File: src/rtl/fifo_wr_arbiter.sv
// Round-robin arbiter sharing one FIFO write port between NUM_REQ requesters.
// A grant lasts up to MAX_BURST accepted words and always ends with one idle cycle.
module fifo_wr_arbiter #(
    parameter int NUM_REQ   = 4,
    parameter int WIDTH     = 8,
    parameter int MAX_BURST = 4,
    parameter int ID_W      = $clog2(NUM_REQ),
    parameter int CNT_W     = $clog2(MAX_BURST + 1)
) (
    input  logic                     clk,
    input  logic                     rst,
    input  logic [NUM_REQ-1:0]       req,
    input  logic [NUM_REQ*WIDTH-1:0] req_data,
    input  logic                     fifo_full,
    output logic [NUM_REQ-1:0]       ack,
    output logic                     fifo_wr_en,
    output logic [WIDTH-1:0]         fifo_din,
    output logic [NUM_REQ-1:0]       grant,
    output logic [ID_W-1:0]          grant_id,
    output logic                     busy
);

    typedef enum logic [0:0] {
        ST_IDLE  = 1'b0,
        ST_GRANT = 1'b1
    } state_t;

    localparam logic [ID_W:0]    NREQ_W      = NUM_REQ[ID_W:0];
    localparam logic [ID_W-1:0]  LAST_ID_RST = ID_W'(NUM_REQ - 1);
    localparam logic [CNT_W-1:0] LAST_BEAT   = CNT_W'(MAX_BURST - 1);

    state_t             state_r;
    logic [NUM_REQ-1:0] grant_r;
    logic [ID_W-1:0]    grant_id_r;
    logic [ID_W-1:0]    last_id_r;
    logic               busy_r;
    logic [CNT_W-1:0]   burst_cnt_r;

    logic [2*NUM_REQ-1:0] req_dbl_s;
    logic [NUM_REQ-1:0]   req_rot_s;
    logic [ID_W:0]        rot_base_s;
    logic [ID_W:0]        pick_sum_s;
    logic [ID_W-1:0]      pick_off_s;
    logic [ID_W-1:0]      pick_id_s;
    logic                 pick_found_s;

    logic                 owner_req_s;
    logic [WIDTH-1:0]     owner_data_s;
    logic                 xfer_s;
    logic                 release_s;

    assign grant    = grant_r;
    assign grant_id = grant_id_r;
    assign busy     = busy_r;

    // Round-robin pick: rotate req so bit 0 is last_id+1, take the lowest set bit.
    always_comb begin
        req_dbl_s    = {req, req};
        rot_base_s   = {1'b0, last_id_r} + {{ID_W{1'b0}}, 1'b1};
        req_rot_s    = req_dbl_s[rot_base_s +: NUM_REQ];
        pick_off_s   = '0;
        pick_found_s = 1'b0;
        for (int j = NUM_REQ - 1; j >= 0; j--) begin
            pick_off_s   = req_rot_s[j] ? ID_W'(j) : pick_off_s;
            pick_found_s = pick_found_s | req_rot_s[j];
        end
        pick_sum_s = rot_base_s + {1'b0, pick_off_s};
        pick_id_s  = (pick_sum_s >= NREQ_W) ? ID_W'(pick_sum_s - NREQ_W) : ID_W'(pick_sum_s);
    end

    // Owner request/data mux and transfer qualification; reset blocks any write.
    always_comb begin
        owner_req_s  = 1'b0;
        owner_data_s = '0;
        for (int i = 0; i < NUM_REQ; i++) begin
            owner_req_s  = (grant_id_r == ID_W'(i)) ? req[i] : owner_req_s;
            owner_data_s = (grant_id_r == ID_W'(i)) ? req_data[i*WIDTH +: WIDTH] : owner_data_s;
        end
        xfer_s    = (state_r == ST_GRANT) & ~rst & owner_req_s & ~fifo_full;
        release_s = ~owner_req_s | (xfer_s & (burst_cnt_r == LAST_BEAT));
    end

    assign ack        = xfer_s ? grant_r : '0;
    assign fifo_wr_en = xfer_s;
    assign fifo_din   = owner_data_s;

    // Grant FSM: IDLE picks the next owner, GRANT counts words until the burst ends.
    always_ff @(posedge clk) begin
        if (rst) begin
            state_r     <= ST_IDLE;
            grant_r     <= '0;
            grant_id_r  <= '0;
            busy_r      <= 1'b0;
            burst_cnt_r <= '0;
            last_id_r   <= LAST_ID_RST;
        end else begin
            case (state_r)
                ST_IDLE: begin
                    if (pick_found_s) begin
                        state_r     <= ST_GRANT;
                        grant_r     <= {{(NUM_REQ-1){1'b0}}, 1'b1} << pick_id_s;
                        grant_id_r  <= pick_id_s;
                        last_id_r   <= pick_id_s;
                        busy_r      <= 1'b1;
                        burst_cnt_r <= '0;
                    end
                end
                ST_GRANT: begin
                    if (release_s) begin
                        state_r     <= ST_IDLE;
                        grant_r     <= '0;
                        busy_r      <= 1'b0;
                        burst_cnt_r <= '0;
                    end else if (xfer_s) begin
                        burst_cnt_r <= burst_cnt_r + CNT_W'(1);
                    end
                end
                default: begin
                    state_r     <= ST_IDLE;
                    grant_r     <= '0;
                    busy_r      <= 1'b0;
                    burst_cnt_r <= '0;
                end
            endcase
        end
    end

endmodule

File: config.mk
export PLATFORM = asap7
export DESIGN_NAME = fifo_wr_arbiter
export DESIGN_NICKNAME = d
export VERILOG_FILES = /design/src/rtl/fifo_wr_arbiter.sv
export SDC_FILE = /design/constraint.sdc
export NUM_CORES = 1
export LEC_CHECK = 0
export BUFFER_PORTS_ARGS = -buffer_cell BUFx3_ASAP7_75t_R
export CAP_MARGIN = 40
export CORE_MARGIN = 0.75
export CORE_UTILIZATION = 32
export CORNER = TC
export CTS_BUF_LIST = BUFx8_ASAP7_75t_R
export CTS_CLUSTER_DIAMETER = 20
export DETAILED_ROUTE_END_ITERATION = 12
export SYNTH_ARGS = -nofsm -noshare
export SYNTH_HDL_FRONTEND = slang
export SYNTH_SLANG_ARGS = --single-unit
File: constraint.sdc
# times in ps, capacitances in fF
create_clock -name clk -period 457 [get_ports clk]
set_input_delay 22.85 -clock clk [delete_from_list [all_inputs] [get_ports clk]]
set_output_delay 22.85 -clock clk [all_outputs]
set_load 1 [all_outputs]
## Word level (Yosys, flattened, before mapping)

Cells that the tools add are included.
Widths: inputs -> output; s select.

| word-level totals | value |
|---|---|
| flip-flop bits (word level) | 13 |
| input port bits | 39 |
| output and inout port bits | 20 |
| word-level logic and storage cells | 63 |

| cells by class | value |
|---|---|
| add/subtract/negate cells | 4 |
| magnitude comparators | 1 |
| equality and inequality tests | 7 |
| shifts and indexed selects | 2 |
| muxes and demuxes | 27 |
| bitwise operators | 12 |
| reductions and logical operators | 4 |

Operators with widths:

| cell | number |
|---|---|
| $mux 8 | 4 |
| $mux 4 | 3 |
| $mux 2 | 5 |
| $mux 3 | 3 |
| $mux 1 | 8 |
| $pmux 4 s2 | 1 |
| $shiftx 8x4->4 | 1 |
| $pmux 3 s2 | 1 |
| $reduce_and 2->1 | 3 |
| $and 1x1->1 | 4 |
| $eq 2x2->1 const B | 2 |
| $not 1->1 | 4 |
| $or 1x1->1 | 4 |
| $pmux 1 s2 | 2 |
| $shl 1x2->4 const A | 1 |
| $add 2x1->3 const B | 1 |
| $add 3x1->3 const B | 1 |
| $add 3x2->3 | 1 |
| $eq 3x2->1 const B | 1 |
| $ge 3x3->1 const B | 1 |
| $ne 3x1->1 const B | 1 |
| $eq 2x1->1 const B | 1 |
| $logic_not 2->1 | 1 |
| $ne 2x1->1 const B | 1 |
| 2 further kinds | 2 |

## Depth between registers and ports, before layout

Gate-level depths: netlist of the first run.

| logic depth | value |
|---|---|
| word-level depth | 12 |
| gate-level depth with buffers | 9 |
| mapped depth without buffers | 6 |

## Worst setup path after synthesis of the first run

OpenSTA, ideal clock, no wires.

| timing path | value |
|---|---|
| path type | register to register |
| start point | register state_r |
| end point | register grant_r[0], in the netlist grant[0] |
| arrival | 248.1 ps |
| data required time | 436.7 ps |
| slack | 188.5 ps |
| cell stages (with the launch flop) | 8 |
| path buffers | 1 |
| path through | DFFHQNx1 INVx1 OA211x2 AO32x1 BUFx6f NAND2x2 AND4x1 AO32x2 |

| between the ends | value |
|---|---|
| longest elaborated chain between the ends | 7 |

Ends and longest elaborated chain:

| what | RTL line | RTL |
|---|---|---|
| from (decl) | 32 | `state_t state_r;` |
| from (signal assigned) | 90 | `state_r <= ST_IDLE;` |
| from (signal assigned) | 100 | `state_r <= ST_GRANT;` |
| from (signal assigned) | 110 | `state_r <= ST_IDLE;` |
| $and 1x1->1 (3 in a row) | 79 | `xfer_s = (state_r == ST_GRANT) & ~rst & owner_req_s & ~fifo_full;` |
| $and 1x1->1 | 80 | `release_s = ~owner_req_s \| (xfer_s & (burst_cnt_r == LAST_BEAT));` |
| $or 1x1->1 | 80 |  |
| $ne 2x1->1 (no line) | - |  |
| $reduce_and 2->1 (no line) | - |  |
| to (signal assigned) | 101 | `grant_r <= {{(NUM_REQ-1){1'b0}}, 1'b1} << pick_id_s;` |
| to (decl) | 33 | `logic [NUM_REQ-1:0] grant_r;` |

Several ways; a longest one is shown, not always the timed one.
A chain may end at the register's enable or synchronous reset.

## Worst setup path in the final report of the first run

| timing path | value |
|---|---|
| start point | register grant_id_r[1], in the netlist grant_id[1] |
| end point | output port ack[0] |

| between the ends | value |
|---|---|
| longest elaborated chain between the ends | 8 |

Ends and longest elaborated chain:

| what | RTL line | RTL |
|---|---|---|
| from (decl) | 34 | `logic [ID_W-1:0] grant_id_r;` |
| from (signal assigned) | 102 | `grant_id_r <= pick_id_s;` |
| $logic_not 2->1 | 76 | `owner_req_s = (grant_id_r == ID_W'(i)) ? req[i] : owner_req_s;` |
| $mux 1 (3 in a row) | 76 |  |
| $mux 1 * | 76 |  |
| $and 1x1->1 * (2 in a row) | 79 |  |
| $mux 4 * | 83 | `assign ack = xfer_s ? grant_r : '0;` |
| to (decl) | 15 | `output logic [NUM_REQ-1:0] ack,` |

Every way passes the cells marked *; elsewhere a longest branch is shown, timed or not.

==> qor.txt, run 1 <==
DRT M2 WL = 153 um
syn_area_per_cell = 0.1103 sq um
Tmin final = 407.1 ps
Via density = 5.809
reg-to-reg slack, setup = 110 ps
Arrival @ worst endpoint = 384 ps
# setup viols final = 0
CTS tree = built
syn nets = 185
unrepaired setup endpoints after global routing = no
M3 wire len = 162 um
CP max-delay cell = DFFHQNx1
status = finished, final reports clean
vias = 1458
critical path type = reg2out
initial core utilization = 0.3244
Wirelength per Cell = 1.430 um
worst endpoint required time = 434 ps
vias in the first global route = 1445
largest net degree at the start of global routing = 21
Max-slew headroom = 0.5928
Die ar. = 73.87 sq um
Clock Pin Slew Worst Setup and Hold Paths = 12 ps
Clock Path Buffers = 2
htree depth = 1
worst vdd rail ir drop = 1.574 mV
crit-path cells = INVx4, OA211x2, AO32x1, NAND3x1, NOR2x1, BUFx3
Crit. path cell count = 6
Core Box Area = 49.66 sq um
Setup Skew = 1.067 ps
first-pass GRT wire length = 612 um
crit path buf inv count = 2
Cell Rows = 26
Final period util = 0.8909
Clock Tree Root = BUFx8
Worst Hold Path Cells = 3
Fill cells = 279
fraction of layout cells with a size suffix above 1 = 0.5678
area of the multi-input gates = 10.31 sq um
GP Congestion = 0.5422
Ys Warns = 1
most common cell after layout, fill and taps aside = BUFx3
Hold Crit Class = in2reg
Max-Cap Viols = 0
Post-Syn Area = 16.11 sq um
Layout area overhead = 37.56%
Max Slew Vio Count = 0
Crit path max-delay family = flip-flops
worst slew pin tran = 130.3 ps
CTS Buf Count = 3
Skew-Pair Late Insertion Delay = 43 ps
DR iter-0 viols = 27
Die Y = 8.595 um
M4 Routed Length = 27 um
most frequent cells in the layout = BUFx3 (58), AO21x1 (23), INVx1 (18), AND2x2 (18)
total grt overflow = 0
post-synthesis sequential area ratio = 0.2353
DIE WIDTH = 8.595 um
Ant. Diodes = 0
Tot GR Track Use = 0.06143
Routed Antenna Nets = 0
Final nets = 239
Synth Instances = 146
f_max = 2456 MHz
CTS sink count = 13
Detailed Routing Iterations Pass 1 = 2
CP max FO = 20
Min Hold Slack = 13.53 ps
Final HPWL DP = 292.3 um
crit end category = output port
DR DRC count = 0
WL final = 359 um
setup TNS = 0 ps
Leakage = 20.18 nW
Yosys reg bits = 13
FF+latch area = 3.791 sq um
Max stage delay on crit path = 105 ps
final hold vios = 0
io pins = 59
type of origin of the critical path = flip-flop
Power Density = 6219 nW/um^2
Setup Buffers After CTS = 0
Synth cell types = 28
port bufs = 58
reg2reg path depth = 6
==> metrics by stage <==
| step | area, sq um | power, mW | instances | utilization | setup slack [ps] |
|---|---|---|---|---|---|
| global placement | 21.52 | 0.1046 | 246 | 0.4334 | 102.3 |
| global route | 22.16 | 0.1428 | 251 | 0.4463 | 32.65 |
| detailed placement | 21.52 | 0.1045 | 246 | 0.4334 | 97.73 |
| floorplan | 16.11 | 0.08882 | 146 | - | 188.5 |
| finish | 22.16 | 0.1378 | 251 | 0.4463 | 49.86 |
| CTS | 22.16 | 0.1385 | 251 | 0.4463 | 50.60 |
==> tightest hold or removal path: stages <==
cell and delay (ps):
BUFx2 13, BUFx3 22, AOI21x1 10
==> state kept, by name, indices dropped and copies added (netlist names) <==
| name | cells |
|---|---|
| state_r | 1 |
| grant | 4 |
| busy | 1 |
| burst_cnt_r | 3 |
| last_id_r | 2 |
| grant_id | 2 |
==> routing by layer <==
metal  global-route usage  vias to the layer above  part of all wire
M3                 0.1185                       83              0.45
M5                0.01905                        0             0.045
M1                      -                      602                 -
M6                      0                        0                 0
M4                0.02142                       29             0.075
M2                 0.1375                      744              0.43
M7                      0                        -                 0
==> synthesized netlist by cell type (all sizes together) <==
cell type   n  share of area
AND2       18          0.098
AND3        2          0.011
AND4        1         0.0063
AND5        1         0.0072
AO21       23           0.12
AO22        2          0.016
AO222       1          0.011
AO32        5          0.038
AOI21       5          0.036
BUF        10          0.073
DFFHQN     13           0.24
INV        18          0.052
NAND2       5          0.031
NAND3       1          0.010
NOR2        8          0.043
OA21       13          0.082
OA211       3          0.022
OAI22       1         0.0090
OR2        10          0.054
OR3         4          0.022
OR5         1         0.0081
XNOR2       1          0.010
==> path summary, 6_finish.rpt <==
check / to / from
worst min-delay path: busy / rst
worst min register to register: burst_cnt_r[2] / burst_cnt_r[2]
worst max-delay path: ack[0] / grant_id[1]
worst max register to register: grant[0] / grant_id[1]
==> logic make-up (layout without fill, tap and decap cells) <==
family	after synthesis	in the layout	synth area share
flops	13	13	0.2353
simple gates	51	51	0.2905
buf+inv	28	81	0.1249
compound gates	53	53	0.3394
xor+xnor	1	1	0.009955
==> layout make-up <==
type | instances | share of cell area
Inverter | 18 | 0.03750
Tap cell | 52 | 0.06842
Sequential cell | 13 | 0.1711
Clock inverter | 1 | 0.001974
Multi-Input combinational cell | 105 | 0.4651
Timing Repair Buffer | 59 | 0.2322
Clock buffer | 3 | 0.02368
==> where the power goes <==
group	internal [mW]	switching [mW]	total [mW]
sequential	0.0388	0.00550	0.0443
combinational	0.0369	0.0222	0.0591
clock	0.0226	0.0118	0.0345
total	0.0983	0.0395	0.138
==> repair_timing <==
action	CTS	global route
resized for setup	0	0
endpoints found under the hold margin	2	0
hold buffers	1	0
No activity file was read; power rests on OpenSTA's default activity.
==> run 2: changes to the inputs <==
CORE_MARGIN = 1.2   (was 0.75)
SKIP_LAST_GASP = 1   (was default)
==> qor.txt, run 2 (synthesis results as in run 1) <==
Worst Setup Slack, final = 52.54 ps
Clock Pin Slew Worst Setup and Hold Paths = 12 ps
final hold vios = 0
CTS Buf Count = 3
Die ar. = 90.16 sq um
worst slew pin tran = 126.1 ps
post-placement setup slack = 100.2 ps
DIE WIDTH = 9.495 um
Leakage = 20.20 nW
total grt overflow = 0
net switching power figure = 39.96 uW
worst endpoint required time = 434 ps
CP max-delay cell = DFFHQNx1
Max stage delay on crit path = 103 ps
Final nets = 239
vias = 1438
most frequent cells in the layout = BUFx3 (58), AO21x1 (23), AND2x2 (18), INVx1 (17)
Hold Crit Class = in2reg
Clock Tree Root = BUFx8
DR DRC count = 0
status = finished, final reports clean
Tot GR Track Use = 0.05573
Cell Rows = 25
worst vdd rail ir drop = 1.512 mV
Routed Antenna Nets = 0
port bufs = 58
critical path type = reg2out
WL final = 401 um
crit path buf inv count = 2
Final HPWL DP = 335.2 um
Resized Gates After CTS = 0
Setup Skew = 1.600 ps
Power, Total = 138.4 uW
Max Slew Vio Count = 0
Fill cells = 268
CTS tree = built
Arrival @ worst endpoint = 382 ps
htree depth = 1
Seq pwr share = 0.320
Tmin final = 404.5 ps
f_max = 2472 MHz
unrepaired setup endpoints after global routing = no
Via density = 5.775
switching share of power = 0.2886
DR iter-0 viols = 21
Combinational Power Share = 0.430
Wirelength per Cell = 1.610 um
Power Density = 6259 nW/um^2
largest net degree at the start of global routing = 21
Skew-Pair Late Insertion Delay = 43 ps
type of origin of the critical path = flip-flop
Detailed Routing Iterations Pass 1 = 2
Internal Power = 98.46 uW
Crit path max-delay family = flip-flops
Layout area overhead = 37.28%
Die Y = 9.495 um
CTS sink count = 13
setup TNS = 0 ps
Final period util = 0.8850
CP max FO = 20
vias in the first global route = 1425
Ant. Diodes = 0
# setup viols final = 0
Max-slew headroom = 0.6060
max FFs per register = 4
Max-Cap Viols = 0
Clk pwr share = 0.250
Clock Path Buffers = 2
GP Congestion = 0.5396
Core Box Area = 47.39 sq um
initial core utilization = 0.3400
io pins = 59
fraction of layout cells with a size suffix above 1 = 0.5729
crit-path cells = INVx4, OA211x2, AO32x1, NAND3x1, NOR2x1, BUFx3
crit end category = output port
most common cell after layout, fill and taps aside = BUFx3
first-pass GRT wire length = 652 um
## run 2: cell types whose count changed in the layout (fill, tap and decap cells not counted)
cell and change:
INVx2 +1, INVx1 -1
## run 2: stage by stage
step                std cells  hold WS, ps    util  instance area (sq um)
detailed placement        244        44.82  0.4529                  21.46
CTS                       249        14.44  0.4668                  22.12
global route              249        16.04  0.4668                  22.12
finish                    249        14.34  0.4668                  22.12
global placement          244        44.59  0.4529                  21.46
floorplan                 146        46.22       -                  16.11
## run 2: per-layer routing
layer  vias to the layer above  GRT usage  wire [um]
M5                           0    0.01947         25
M6                           0          0          0
M2                         717     0.1231        161
M7                           -          0          0
M3                          86     0.1070        186
M1                         602          -          -
M4                          33    0.02055         27
## run 2: power by group through the flow
stage                     clock [mW]  combinational (mW)  sequential (mW)
after detailed placement           0              0.0596           0.0453
after global placement             0              0.0592           0.0451
after global routing          0.0359              0.0629           0.0447
after floorplan                    0              0.0469           0.0419
final                         0.0347              0.0595           0.0443
after CTS                     0.0349              0.0599           0.0443
## run 2: worst min-delay path: stages
cell	delay [ps]
BUFx2	13
BUFx3	22
AOI21x1	10
## run 2: what timing repair did
action / 4_1_cts / 5_1_grt
endpoints found under the setup margin: 0 / 0
endpoints found under the hold margin: 2 / 0
hold buffers: 1 / 0
setup buffers: 0 / 0
## run 2: cell type report
cell class	instances	area [sq um]	area share
multi-input cells	105	10.31	0.4661
repair buffers	59	5.147	0.2327
flip-flops and latches	13	3.791	0.1714
well taps	50	1.458	0.06592
inverters	18	0.8311	0.03757
clock buffers	3	0.5249	0.02373
clock inverters	1	0.05832	0.002637
## run 2: path summary, 6_finish.rpt
kind,startpoint,slack (ps),cells after the start,end
setup / recovery,grant_id[1],53,6,ack[3]
hold / removal,rst,14,3,busy
setup reg to reg,grant_id[1],110,6,grant[0]
hold reg to reg,burst_cnt_r[2],61,2,burst_cnt_r[2]
